$ cat config.mk
export PLATFORM = asap7
export DESIGN_NAME = ssd_scan_ctrl
export DESIGN_NICKNAME = d
export VERILOG_FILES = /design/src/rtl/ssd_scan_ctrl.sv
export SDC_FILE = /design/constraint.sdc
export NUM_CORES = 1
export LEC_CHECK = 0
export BUFFER_PORTS_ARGS = -buffer_cell BUFx2_ASAP7_75t_R
export CORE_UTILIZATION = 64
export CORNER = WC
export DETAILED_ROUTE_END_ITERATION = 16
export PLACE_DENSITY = 0.87
export SYNTH_ARGS = -nofsm -noshare
export SYNTH_HDL_FRONTEND = slang
export SYNTH_SLANG_ARGS = --single-unit
$ cat constraint.sdc
# times in ps, capacitances in fF
create_clock -name clk -period 1880 [get_ports clk]
set_clock_uncertainty 5 [all_clocks]
set_input_delay 282 -clock clk [delete_from_list [all_inputs] [get_ports clk]]
set_output_delay 282 -clock clk [all_outputs]
set_load 10 [all_outputs]
$ cat src/rtl/ssd_scan_ctrl.sv
// Seven-segment scan controller: steps one digit per prescaler tick and feeds BCD/cs to the
// decoder. Frames are double-buffered and committed only when the scan wraps to digit 0.
module ssd_scan_ctrl #(
  parameter int NUM_DIGITS = 4,
  parameter int PRESCALE   = 50000
) (
  input  logic                    clk,
  input  logic                    rst_n,
  input  logic                    load,
  input  logic [4*NUM_DIGITS-1:0] digits_in,
  input  logic                    blank_lz,
  output logic [3:0]              bcd_out,
  output logic                    cs_out,
  output logic [NUM_DIGITS-1:0]   dig_sel,
  output logic                    frame_upd
);

  localparam int CW = $clog2(PRESCALE);
  localparam int IW = $clog2(NUM_DIGITS);
  localparam logic [CW-1:0] CNT_MAX = CW'(PRESCALE - 1);
  localparam logic [IW-1:0] IDX_MAX = IW'(NUM_DIGITS - 1);

  logic [CW-1:0]             cnt_q, cnt_d;
  logic [IW-1:0]             idx_q, idx_d;
  logic                      run_q, run_d;
  logic                      pend_q, pend_d;
  logic [4*NUM_DIGITS-1:0]   disp_q, disp_d;
  logic [4*NUM_DIGITS-1:0]   shadow_q, shadow_d;
  logic [3:0]                bcd_q, bcd_d;
  logic                      cs_q, cs_d;
  logic [NUM_DIGITS-1:0]     sel_q, sel_d;
  logic                      fu_q, fu_d;

  logic tick, wrap, commit, upper_zero;

  // load is a one-cycle strobe with no backpressure: every asserted cycle is accepted and
  // the newest frame (shadow or same-edge digits_in) is what gets committed.
  always_comb begin
    tick     = (cnt_q == CNT_MAX);
    cnt_d    = tick ? '0 : cnt_q + CW'(1);
    // run_q distinguishes the very first tick, which lights digit 0 without advancing.
    run_d    = run_q | tick;
    wrap     = tick && run_q && (idx_q == IDX_MAX);
    idx_d    = idx_q;
    if (tick && run_q) idx_d = wrap ? '0 : idx_q + IW'(1);

    commit   = wrap && (pend_q || load);
    disp_d   = disp_q;
    if (commit) disp_d = load ? digits_in : shadow_q;
    shadow_d = load ? digits_in : shadow_q;
    pend_d   = commit ? 1'b0 : (load ? 1'b1 : pend_q);

    upper_zero = 1'b1;
    for (int j = 0; j < NUM_DIGITS; j++) begin
      if (j >= int'(idx_d) && disp_d[4*j +: 4] != 4'd0) upper_zero = 1'b0;
    end

    bcd_d = disp_d[{idx_d, 2'b00} +: 4];
    cs_d  = (bcd_d <= 4'd9) && !(blank_lz && (idx_d != '0) && upper_zero);
    sel_d = '0;
    sel_d[idx_d] = 1'b1;
    fu_d  = commit;
  end

  always_ff @(posedge clk or negedge rst_n) begin
    if (!rst_n) begin
      cnt_q    <= '0;
      idx_q    <= '0;
      run_q    <= 1'b0;
      pend_q   <= 1'b0;
      disp_q   <= '0;
      shadow_q <= '0;
      bcd_q    <= '0;
      cs_q     <= 1'b0;
      sel_q    <= '0;
      fu_q     <= 1'b0;
    end else begin
      cnt_q    <= cnt_d;
      idx_q    <= idx_d;
      run_q    <= run_d;
      pend_q   <= pend_d;
      disp_q   <= disp_d;
      shadow_q <= shadow_d;
      fu_q     <= fu_d;
      if (tick) begin
        bcd_q <= bcd_d;
        cs_q  <= cs_d;
        sel_q <= sel_d;
      end
    end
  end

  assign bcd_out   = bcd_q;
  assign cs_out    = cs_q;
  assign dig_sel   = sel_q;
  assign frame_upd = fu_q;

endmodule

; Word-level counts from Yosys, hierarchy flattened
; Cells that the tools add are included.
[word_totals]
latchBits = 0
output_inout_bits = 10
n_memories = 0
reg_bits = 62
mem_bits_rw = 0
input_bits = 20
rom_bits = 0
elab_cells = 53
[classes]
order_cmp = 6
mux = 13
mul = 0
reduce_logical = 18
addsub = 2
eq_ne = 2
n_div = 0
shifts = 1
n_bitwise = 1
[op_table]
columns = operator, count
row1 = 16-bit two-way mux, 3
row2 = "16-bit by 1-bit adder with 16-bit output, second input constant", 1
row3 = "16-bit equality test, second input constant", 1
row4 = 4-bit nonzero test, 4
row5 = 16-bit by 5-bit indexed part select with 4-bit output, 1
row6 = 1-bit logical AND, 10
row7 = 1-bit two-way mux, 7
row8 = "1-bit by 2-bit greater-or-equal comparator with 1-bit output, first input constant", 2
row9 = "4-bit <= comparator, second input constant", 1
row10 = 2-bit two-way mux, 2
row11 = 2-bit nonzero test, 2
row12 = "2-bit by 3-bit < comparator with 1-bit output, second input constant", 1
row13 = "2-bit by 1-bit adder with 2-bit output, second input constant", 1
row14 = 1-bit demux with 2-bit select, 1
row15 = "2-bit equality test, second input constant", 1
row16 = "2-bit by 1-bit greater-or-equal comparator with 1-bit output, second input constant", 1
row17 = "2-bit greater-or-equal comparator, first input constant", 1
row18 = 1-bit logical NOT, 1
row19 = 1-bit logical OR, 1
row20 = 1-bit OR, 1

; Logic depth before layout (Yosys ltp)
; Gate-level depths: netlist of run 1.
[logic_depth]
ltp_word = 14
depth_mapped = 11
depth_no_buf = 9

; Worst setup path before layout of run 1
; Ideal clock, no wire load.
[synth_path]
path_type = input to register
from = input load
to = register cs_q, in the netlist cs_out
arrival_time_ps = 699.6
stages = 9
required_time_ps = 1863.1
path_buffers = 1
setup_ps = 11.9
path_slack_ps = 1163.4
cell_sequence = INVx1 > BUFx2 > OR2x2 > AO22x1 > OR5x1 > OA211x2 > OR5x1 > OA31x2 > OA21x2
[synth_between]
elab_chain_cells = 12
elab_cells_between_ends = 20
cone_classes = 1 x order compare / 1 x shift / 6 x mux / 12 x reduce/logical
[synth_lines]
columns = element, line
row1 = "start, declared", 9  ; input logic load,
row2 = 1-bit logical OR, 47  ; commit = wrap && (pend_q || load);
row3 = 1-bit logical AND, 47
row4 = 16-bit two-way mux (*), 49  ; if (commit) disp_d = load ? digits_in : shadow_q;
row5 = branches (longest 8 deep; another with 4-bit <= comparator), -
row6 = 1-bit logical AND (*), 59  ; cs_d = (bcd_d <= 4'd9) && !(blank_lz && (idx_d != '0) && upper_zero);
row7 = "end signal, assigned", 87  ; cs_q <= cs_d;
row8 = "end, declared", 30  ; logic cs_q, cs_d;
; Mark *: on every way between the ends.
; A chain may end at the register's enable or synchronous reset.

; Final worst setup path of run 1
[layout_path]
from = input load
to = register bcd_q[2], in the netlist bcd_out[2]
[layout_between]
elab_chain_cells = 4
elab_cells_between_ends = 5
cone_classes = 1 x shift / 2 x mux / 2 x reduce/logical
[layout_lines]
columns = element, line
row1 = 1-bit logical OR, 47
row2 = 1-bit logical AND, 47
row3 = 16-bit two-way mux (*), 49
row4 = 16-bit by 5-bit indexed part select with 4-bit output (*), 58  ; bcd_d = disp_d[{idx_d, 2'b00} +: 4];
row5 = "end signal, assigned", 73  ; bcd_q <= '0;
row6 = "end signal, assigned", 86  ; bcd_q <= bcd_d;
row7 = "end, declared", 29  ; logic [3:0] bcd_q, bcd_d;
; Every way passes the cells marked *; elsewhere a longest branch is shown, timed or not.

==> run_results.csv, run 1 <==
group,metric,value,unit
detailed_routing,firstDrtPassIters,3,
timing,rsz0062_at_grt,"false",
logic_synthesis,synth_ff_type,"DFFASRHQNx1",
power,leakage,0.508,µW
place,dpl.hpwl,576,µm
setup_path,start_kind,"primary input",
floorplan,dieArea,109,µm²
timing,slew_headroom,30.0,%
logic_synthesis,syn_inst,299,
timing,fin_crit_sh,43.0,%
logic_synthesis,synth_area_per_cell,0.153,µm²
detailed_routing,avgRoutedWirePerCell,1.73,µm
grt,grtUsageTotal,9.30,%
finish,nNetsFinal,403,
floorplan,coreArea,70.5,µm²
timing,setup_tns,0,ps
detailed_routing,wl_m4,77,µm
timing,fmax,1240,MHz
place,io_buffers,29,
finish,final_core_util,74.4,%
timing,worstMarginPinSlew,224,ps
setup_path,endpoint_kind,"register",
outcome,outcome,"finished, final reports clean",
logic_synthesis,ys_warn_count,1,
clock_tree,hold_buffers,0,
place,dp.cells,434,
detailed_routing,drt-total-wl,777,µm
floorplan,die_h,10.5,µm
logic_synthesis,ys_seq_elements,62,
detailed_routing,post-route-drc-count,0,
finish,drive_above_1_share,31.2,%
logic_synthesis,synth_cell_types,32,
finish,antenna_cells,0,
clock_tree,cts_tree,"built",
finish,fin_area,52.4,µm²
logic_synthesis,ys_top_cells_by_area,"DFFASRHQNx1 51%, OA21x2 6.0%, NAND2x1 5.9%, AND2x2 3.3%, INVx1 3.1%",
clock_tree,clock_latency,95,ps
detailed_routing,ant_nets,0,
setup_path,worst-endpoint-required,1939,ps
clock_tree,root_buffer,"BUFx2",
place,gp_congestion,0.585,
setup_path,cp.arrival,867,ps
place,place_area,50.8,µm²
clock_tree,clkSlewWorstSetupHoldPaths,45,ps
clock_tree,cts.path.max_buffers,2,
power,ir_drop,0.310,mV
logic_synthesis,synth.most_common_cell,"DFFASRHQNx1",
floorplan,io_pins,30,
grt,grt_pass1_vias,2795,
floorplan,num_rows,31,
grt,grt_overflow,0,
finish,final_cells,450,
detailed_routing,top_layer,"M5",
logic_synthesis,synth_top_area_cell,"DFFASRHQNx1",
worst_hold_path,hold_path_class,"reg -> reg",
detailed_routing,via_per_inst,6.50,
clock_tree,cts_inserted_buffers,9,
floorplan,initial_core_util,64.9,%
logic_synthesis,seq_area_frac_synth,51.4,%
logic_synthesis,ys_top_cells_by_count,"62 x DFFASRHQNx1, 32 x INVx1, 31 x NAND2x1",
grt,grt_max_degree,36,
power,power_density,959,mW/mm²
setup_path,crit_fanout,35,
timing,slew_violations,0,
clock_tree,cts_resized,0,
logic_synthesis,async_reset_ff_share,100,%
logic_synthesis,synth_top_area_share,51.4,%
timing,period_needed,808,ps
floorplan,die_w,10.5,µm
clock_tree,postCtsSetupRepairBufs,0,
grt,grt_pass1_wl,1290,µm
clock_tree,htree_levels,3,
timing,setup_violations,0,
detailed_routing,dr_wl_m3,415,µm
detailed_routing,wl_m2,259,µm
logic_synthesis,synthesis.area,45.8,µm²
flow_run,cap_violations,0,
finish,n_fill_cell,357,
detailed_routing,num_vias,2926,
setup_path,setup.worst_path.class,"in -> reg",
finish,areaGrowthSynthToFinish,14.6,%
timing,hold_violations,0,
clock_tree,cts.sinks,62,
detailed_routing,drt_iter0_drc,67,
cell type report:
cell class / instances / area (µm²) / share of cell area (%)
inverter: 32 / 1.41 / 2.70
timing repair buffer: 31 / 2.27 / 4.34
clock buffer: 14 / 1.46 / 2.78
clock inverter: 2 / 0.146 / 0.278
multi-input combinational: 185 / 19.1 / 36.5
sequential: 62 / 23.5 / 44.8
tie: 62 / 2.71 / 5.17
tap: 62 / 1.81 / 3.45
report_power, final:
part	leakage (µW)	total, µW	switching (µW)	internal (µW)
clock	0.0257	21.0	10.6	10.4
sequential	0.146	23.8	0.546	23.2
combinational	0.337	5.39	3.02	2.04
cells in the final DEF, fill, tap and decap left out:
cell type	count
AOI211x1	3
OR4x1	8
INVx1	31
OA31x2	2
OA211x2	7
NAND3x1	1
AND2x2	17
DFFASRHQNx1	62
BUFx2	40
AO211x2	1
OAI21x1	8
OR2x2	8
AOI22x1	1
AO21x1	14
AND5x1	2
OA21x2	27
OR3x1	11
AO22x1	1
OR5x1	3
NOR2x1	15
AOI21x1	2
NAND2x1	31
OAI22x1	1
XNOR2x2	7
INVx2	1
BUFx10	1
AND3x1	4
BUFx3	1
OA22x2	1
BUFx8	3
TIEHIx1	62
INVx3	2
XOR2x2	3
AND4x1	7
critical path: stages:
cell	delay (ps)
BUFx2	30
INVx2	95
AO211x2	87
OR4x1	30
BUFx2	116
NOR2x1	64
OA211x2	65
AOI21x1	25
AO21x1	32
OA21x2	31
metal layers:
metal	track usage (%)	up-vias
M3	19.2	188
M2	20.3	1612
M6	0	0
M5	3.37	0
M7	0	-
M1	-	1100
M4	2.72	26
worst paths after layout:
kind                                        start                endpoint  slack [ps]  cells past startpoint
min in group asynchronous                   rst_n      cnt_q[1]$_DFF_PN0_         195                      1
setup reg to reg               cnt_q[0]$_DFF_PN0_      cs_out$_DFFE_PN0P_        1158                      9
setup / recovery                             load  bcd_out[2]$_DFFE_PN0P_        1072                     10
max in group asynchronous                   rst_n     frame_upd$_DFF_PN0_        1494                      2
hold / removal             dig_sel[2]$_DFFE_PN0P_  dig_sel[2]$_DFFE_PN0P_          76                      1
hold reg to reg            dig_sel[2]$_DFFE_PN0P_  dig_sel[2]$_DFFE_PN0P_          76                      1
registers in the layout, summed over array words and instances (netlist names):
name       cells
frame_upd      1
idx_q          2
shadow_q      16
pend_q         1
bcd_out        4
dig_sel        4
disp_q        16
cs_out         1
cnt_q         16
run_q          1
cell families after synthesis:
family,Yosys count,share of synthesized area [%]
AND/OR/NAND/NOR,107,21.4
AO/OA/AOI/OAI,68,16.9
flip-flops,62,51.4
buffers and inverters,51,6.72
XOR/XNOR,10,3.51
other,1,0.0956
stage by stage:
stage	hold slack (ps)	setup WS, ps	power [µW]
final	76.2	1072	50.3
after global routing	79.8	1055	51.8
after CTS	76.8	1079	50.3
after detailed placement	77.8	980	29.9
after global placement	76.7	993	29.8
after floorplan	74.1	1163	28.8
(Power assumes the default switching activity.)
==> run 2, diff against run 1 <==
--- a/config.mk
+++ b/config.mk
@@ -6,10 +6,10 @@
 export NUM_CORES = 1
 export LEC_CHECK = 0
 export BUFFER_PORTS_ARGS = -buffer_cell BUFx2_ASAP7_75t_R
-export CORE_UTILIZATION = 64
+export CORE_UTILIZATION = 54
 export CORNER = WC
 export DETAILED_ROUTE_END_ITERATION = 16
-export PLACE_DENSITY = 0.87
+export PLACE_DENSITY = 0.79
 export SYNTH_ARGS = -nofsm -noshare
 export SYNTH_HDL_FRONTEND = slang
 export SYNTH_SLANG_ARGS = --single-unit
==> constraint.sdc (replaced) <==
# times in ps, capacitances in fF
create_clock -name clk -period 700 [get_ports clk]
set_clock_uncertainty 5 [all_clocks]
set_input_delay 105 -clock clk [delete_from_list [all_inputs] [get_ports clk]]
set_output_delay 105 -clock clk [all_outputs]
set_load 10 [all_outputs]
==> run 2 against run 1 <==
Against the previous run:
- global-route usage decreased by 1.3 points
- sequential power increased to 2.7 times the previous value
- critical path depth decreased by 1
- clock power increased to 2.8 times the previous value
- register-to-register slack got worse by 1100 ps
- critical endpoint is now cs_out$_DFFE_PN0P_
==> run_results.csv, run 2 (same netlist as run 1, synthesis figures left out) <==
group,metric,value,unit
grt,grt_overflow,0,
clock_tree,cts.path.max_buffers,2,
floorplan,coreArea,81.3,µm²
clock_tree,clkSlewWorstSetupHoldPaths,46,ps
setup_path,worst_path_max_delay_cell,"DFFASRHQNx1",
clock_tree,clock_latency,95,ps
detailed_routing,ant_nets,0,
timing,setup_tns,0,ps
detailed_routing,drt_iter0_drc,70,
finish,antenna_cells,0,
setup_path,crit_fanout,35,
detailed_routing,post-route-drc-count,0,
place,dpl.hpwl,572,µm
floorplan,die_h,11.2,µm
detailed_routing,via_per_inst,6.49,
setup_path,cp.arrival,731,ps
setup_path,setup.worst_path.class,"reg -> reg",
timing,worstMarginPinSlew,191,ps
detailed_routing,top_layer,"M5",
finish,nNetsFinal,405,
grt,grt_max_degree,43,
finish,reg.largest.list,"cnt_q: 16 flops, disp_q: 16 flops, shadow_q: 16 flops",
detailed_routing,num_vias,2952,
detailed_routing,drt-total-wl,780,µm
power,combPwrFrac,10.2,%
clock_tree,cts_resized,0,
worst_hold_path,hold_path_class,"in -> async",
timing,hold_violations,0,
timing,fmax,1550,MHz
setup_path,crit_chain,"OR4x1 > OR5x1 > OR4x1 > BUFx6f > OR3x1 > OA21x2 > OR5x1 > OA31x2 > OA21x2",
flow_run,cap_violations,0,
detailed_routing,wl_m4,71,µm
finish,regArea,23.5,µm²
power,power_density,2590,mW/mm²
finish,final_core_util,64.9,%
outcome,outcome,"finished, final reports clean",
place,io_buffers,29,
power,ir_drop,0.621,mV
place,gp_congestion,0.556,
clock_tree,root_buffer,"BUFx2",
power,p_seq_share,46.6,%
setup_path,start_kind,"register",
setup_path,endpoint_kind,"register",
timing,slew_violations,0,
floorplan,dieArea,126,µm²
timing,whs,26.4,ps
power,switching_power,38.2,µW
setup_path,cpPeakStageDelay,124,ps
timing,fin_crit_sh,92.2,%
floorplan,num_rows,33,
detailed_routing,avgRoutedWirePerCell,1.71,µm
floorplan,io_pins,30,
clock_tree,cts_inserted_buffers,9,
timing,rsz0062_at_grt,"false",
floorplan,initial_core_util,56.3,%
finish,drive_above_1_share,31.4,%
finish,layout_common_cells,"62 x DFFASRHQNx1, 62 x TIEHIx1, 41 x BUFx2",
timing,slew_headroom,40.4,%
clock_tree,cts_tree,"built",
clock_tree,hold_buffers,0,
power,intPower,98.1,µW
timing,setup_violations,0,
grt,grt_pass1_wl,1260,µm
detailed_routing,dr_wl_m3,392,µm
power,p_clk_share,43.2,%
setup_path,r2r_setup_slack,54,ps
finish,areaGrowthSynthToFinish,15.4,%
detailed_routing,firstDrtPassIters,4,
setup_path,worst-endpoint-required,785,ps
clock_tree,htree_levels,3,
finish,n_fill_cell,418,
timing,period_needed,646,ps
finish,multiInputGateArea,19.1,µm²
clock_tree,postCtsSetupRepairBufs,0,
clock_tree,cts.sinks,62,
power,leakage,0.516,µW
grt,grtUsageTotal,7.98,%
detailed_routing,wl_m2,286,µm
floorplan,die_w,11.2,µm
grt,grt_pass1_vias,2710,
power,swShare,27.9,%
## run 2: final timing paths
path	cells past startpoint	end	startpoint
worst max-delay path	9	cs_out$_DFFE_PN0P_	cnt_q[0]$_DFF_PN0_
worst min-delay path	1	cnt_q[11]$_DFF_PN0_	rst_n
worst max register to register	9	cs_out$_DFFE_PN0P_	cnt_q[0]$_DFF_PN0_
worst min register to register	1	dig_sel[1]$_DFFE_PN0P_	dig_sel[1]$_DFFE_PN0P_
max in group asynchronous	2	disp_q[10]$_DFF_PN0_	rst_n
min in group clk	2	shadow_q[12]$_DFF_PN0_	digits_in[12]
## run 2: critical path, delay by kind of cell, from the launching register on
kind	cells	cell delay (ps)
simple gates	5	364
flops	1	124
compound gates	3	93
buf+inv	1	52
## run 2: power groups by stage
stage | clock network, µW | registers (µW) | logic, µW
4_1_cts | 59.1 | 63.8 | 13.8
5_1_grt | 62.0 | 63.9 | 14.8
6_report | 59.1 | 63.8 | 13.9
3_5_place_dp | 0 | 65.6 | 13.7
3_3_place_gp | 0 | 65.6 | 13.6
2_1_floorplan | 0 | 65.5 | 11.0
## run 2: metal layers
layer	global-route usage [%]	up-vias
M3	15.8	173
M7	0	-
M2	18.2	1644
M5	3.30	0
M4	1.88	32
M1	-	1103
M6	0	0
## run 2: per-stage QoR
stage | instances | total power (µW) | instance area [µm²] | setup slack (ps)
detailed placement | 440 | 79.4 | 51.2 | 62.1
finish | 455 | 137 | 52.8 | 54.5
CTS | 455 | 137 | 52.8 | 53.6
floorplan | 360 | 76.5 | 48.4 | 73.0
global placement | 440 | 79.1 | 51.2 | 68.5
global route | 455 | 141 | 52.8 | 37.9
## run 2: layout make-up
type                       instances  area share [%]
sequential                        62            44.5
clock buffer                      14            2.93
tie                               62            5.14
multi-input combinational        185            36.2
tap                               66            3.64
inverter                          32            2.68
timing repair buffer              33            4.72
clock inverter                     1           0.166
==> run 3, diff against run 2 <==
--- a/config.mk
+++ b/config.mk
@@ -5,7 +5,9 @@
 export SDC_FILE = /design/constraint.sdc
 export NUM_CORES = 1
 export LEC_CHECK = 0
+export ABC_AREA = 1
 export BUFFER_PORTS_ARGS = -buffer_cell BUFx2_ASAP7_75t_R
+export CORE_MARGIN = 3
 export CORE_UTILIZATION = 54
 export CORNER = WC
 export DETAILED_ROUTE_END_ITERATION = 16
==> run 3 against run 2 <==
Against the previous run:
- final cell count increased by 13%
- sequential power shrank 4.2%
- utilization increased by 0.64 points
- global-route usage shrank 3.5 points
- clock power fell by 7.8%
- area after synthesis is 9.2% higher
- highest routed layer unchanged
==> run_results.csv, run 3 <==
group,metric,value,unit
finish,areaGrowthSynthToFinish,15.2,%
grt,grt_overflow,0,
floorplan,dieArea,244,µm²
place,dp.cells,496,
logic_synthesis,synth_cell_types,33,
timing,fmax,1650,MHz
finish,multiInputGateArea,22.5,µm²
detailed_routing,drt-total-wl,871,µm
setup_path,cp.buffers_inverters,1,
detailed_routing,post-route-drc-count,0,
finish,n_fill_cell,462,
timing,hold_violations,0,
logic_synthesis,synth_top_area_share,47.0,%
clock_tree,postCtsSetupRepairBufs,0,
floorplan,initial_core_util,56.9,%
grt,grtUsageTotal,4.46,%
detailed_routing,wl_m2,341,µm
logic_synthesis,ys_top_cells_by_area,"DFFASRHQNx1 47%, NAND2x1 8.4%, NOR2x1 5.8%, INVx1 5.0%, NAND3x1 4.2%",
setup_path,worst_path_max_delay_cell,"DFFASRHQNx1",
logic_synthesis,synthesis.area,50.0,µm²
logic_synthesis,ys_seq_elements,62,
logic_synthesis,synth_top_area_cell,"DFFASRHQNx1",
clock_tree,clock_latency,94,ps
clock_tree,cts_resized,0,
place,io_buffers,29,
floorplan,die_h,15.6,µm
logic_synthesis,ys_top_cells_by_count,"62 x DFFASRHQNx1, 57 x INVx1, 48 x NAND2x1",
timing,fin_crit_sh,86.6,%
clock_tree,clkSlewWorstSetupHoldPaths,47,ps
power,ir_drop,0.816,mV
setup_path,worst-endpoint-required,759,ps
logic_synthesis,ys_warn_count,1,
timing,rsz0062_at_grt,"false",
detailed_routing,drt_iter0_drc,42,
finish,reg.largest.list,"cnt_q: 16 flops, disp_q: 16 flops, shadow_q: 16 flops",
setup_path,cpPeakStageDelay,117,ps
detailed_routing,wl_m4,86,µm
finish,regArea,23.5,µm²
logic_synthesis,async_reset_ff_share,100,%
logic_synthesis,synth_ff_type,"DFFASRHQNx1",
detailed_routing,dr_wl_m3,399,µm
detailed_routing,num_vias,3088,
setup_path,start_kind,"register",
floorplan,num_rows,34,
setup_path,critPathTopFamily,"simple AND/OR/NAND/NOR gates",
clock_tree,cts_inserted_buffers,9,
detailed_routing,top_layer,"M5",
detailed_routing,ant_nets,0,
detailed_routing,avgRoutedWirePerCell,1.70,µm
clock_tree,htree_levels,3,
outcome,outcome,"finished, final reports clean",
finish,drive_above_1_share,24.3,%
finish,final_cells,512,
timing,slew_violations,0,
finish,layout_common_cells,"62 x DFFASRHQNx1, 62 x TIEHIx1, 57 x INVx1",
setup_path,setup.worst_path.class,"reg -> reg",
logic_synthesis,syn_inst,346,
setup_path,cp.arrival,665,ps
timing,worstMarginPinSlew,195,ps
grt,grt_max_degree,44,
setup_path,endpoint_kind,"register",
timing,slew_headroom,38.9,%
setup_path,crit_fanout,10,
logic_synthesis,synth.most_common_cell,"DFFASRHQNx1",
grt,grt_pass1_vias,2915,
grt,grt_pass1_wl,1430,µm
timing,period_needed,606,ps
worst_hold_path,hold_path_class,"in -> async",
floorplan,io_pins,30,
finish,nNetsFinal,459,
power,leakage,0.574,µW
clock_tree,cts.sinks,62,
place,gp_congestion,0.544,
flow_run,cap_violations,0,
floorplan,coreArea,87.7,µm²
logic_synthesis,seq_area_frac_synth,47.0,%
clock_tree,hold_buffers,0,
power,power_density,2200,mW/mm²
timing,setup_violations,0,
clock_tree,root_buffer,"BUFx2",
place,dpl.hpwl,698,µm
detailed_routing,firstDrtPassIters,4,
finish,antenna_cells,0,
clock_tree,cts.path.max_buffers,2,
clock_tree,cts_tree,"built",
detailed_routing,via_per_inst,6.03,
timing,setup_tns,0,ps
floorplan,die_w,15.6,µm
logic_synthesis,synth_area_per_cell,0.144,µm²
setup_path,crit_chain,"NOR2x2 > NAND2x2 > NOR2x1 > AND2x4 > AO21x1 > NAND2x1 > INVx2 > NAND3x1 > AOI21x1 > NOR2x1 > AOI21x1 > OAI21x1",
==> run 3: changes by cell type in the layout (fill, tap and decap cells not counted), sizes merged, moves of 13 or more <==
cell   before  now
NAND3       1   14
INV        33   64
NAND2      31   51
NOR2       15   38
AOI21       2   17
==> run 3: layer usage <==
layer	global-route usage (%)	vias up
M1	-	1195
M2	10.4	1708
M3	7.85	155
M4	1.84	30
M5	1.90	0
M6	0	0
M7	0	-
==> run 3: cell families (layout without fill, tap and decap cells) <==
| kind of cell | Yosys count | in the layout | synth area share, % |
|---|---|---|---|
| buffers and inverters | 75 | 112 | 7.88 |
| DFF | 62 | 62 | 47.0 |
| other | 1 | 62 | 0.0875 |
| AOI/OAI and AO/OA | 73 | 73 | 15.7 |
| and+or+nand+nor | 126 | 126 | 26.4 |
| xor gates and xnor gates | 9 | 9 | 2.89 |
==> run 3: worst register-to-register path: cells and delay by family (launching register included) <==
family / cells / stage delay (ps)
AO/OA/AOI/OAI: 4 / 106
buffers and inverters: 1 / 63
flip-flops: 1 / 117
AND/OR/NAND/NOR: 7 / 286
==> run 3: path summary, 6_finish.rpt <==
kind,depth (start not counted),slack (ps),startpoint,end
max,12,94,cnt_q[0]$_DFF_PN0_,cs_out$_DFFE_PN0P_
min,1,27,rst_n,cnt_q[7]$_DFF_PN0_
max reg2reg,12,94,cnt_q[0]$_DFF_PN0_,cs_out$_DFFE_PN0P_
min reg2reg,1,82,cnt_q[9]$_DFF_PN0_,cnt_q[9]$_DFF_PN0_
max in group asynchronous,2,485,rst_n,cs_out$_DFFE_PN0P_
min in group clk,2,30,digits_in[4],shadow_q[4]$_DFF_PN0_
==> run 3: power by group <==
group / leakage (µW) / total, µW / switching [µW] / internal [µW]
logic: 0.402 / 11.2 / 7.21 / 3.64
registers: 0.148 / 61.1 / 0.639 / 60.3
clock network: 0.0243 / 54.5 / 28.2 / 26.2
total: 0.574 / 127 / 36.1 / 90.1
==> run 3: cell type report <==
type	instances	area share (%)
sequential	62	40.8
multi-input combinational	208	39.1
inverter	62	4.92
tie	62	4.71
timing repair buffer	34	4.36
tap	68	3.45
clock buffer	14	2.41
clock inverter	2	0.253
==> run 3: per-stage QoR <==
| step | area, µm² | total power [µW] | hold slack [ps] | setup slack, ps | util, % |
|---|---|---|---|---|---|
| 2_1_floorplan | 52.6 | 70.5 | 71.8 | 151 | - |
| 3_3_place_gp | 56.0 | 74.0 | 82.4 | 116 | 63.8 |
| 3_5_place_dp | 56.0 | 74.1 | 83.1 | 105 | 63.8 |
| 4_1_cts | 57.5 | 127 | 27.8 | 95.4 | 65.6 |
| 5_1_grt | 57.5 | 131 | 22.2 | 64.9 | 65.6 |
| 6_report | 57.5 | 127 | 26.8 | 93.9 | 65.6 |
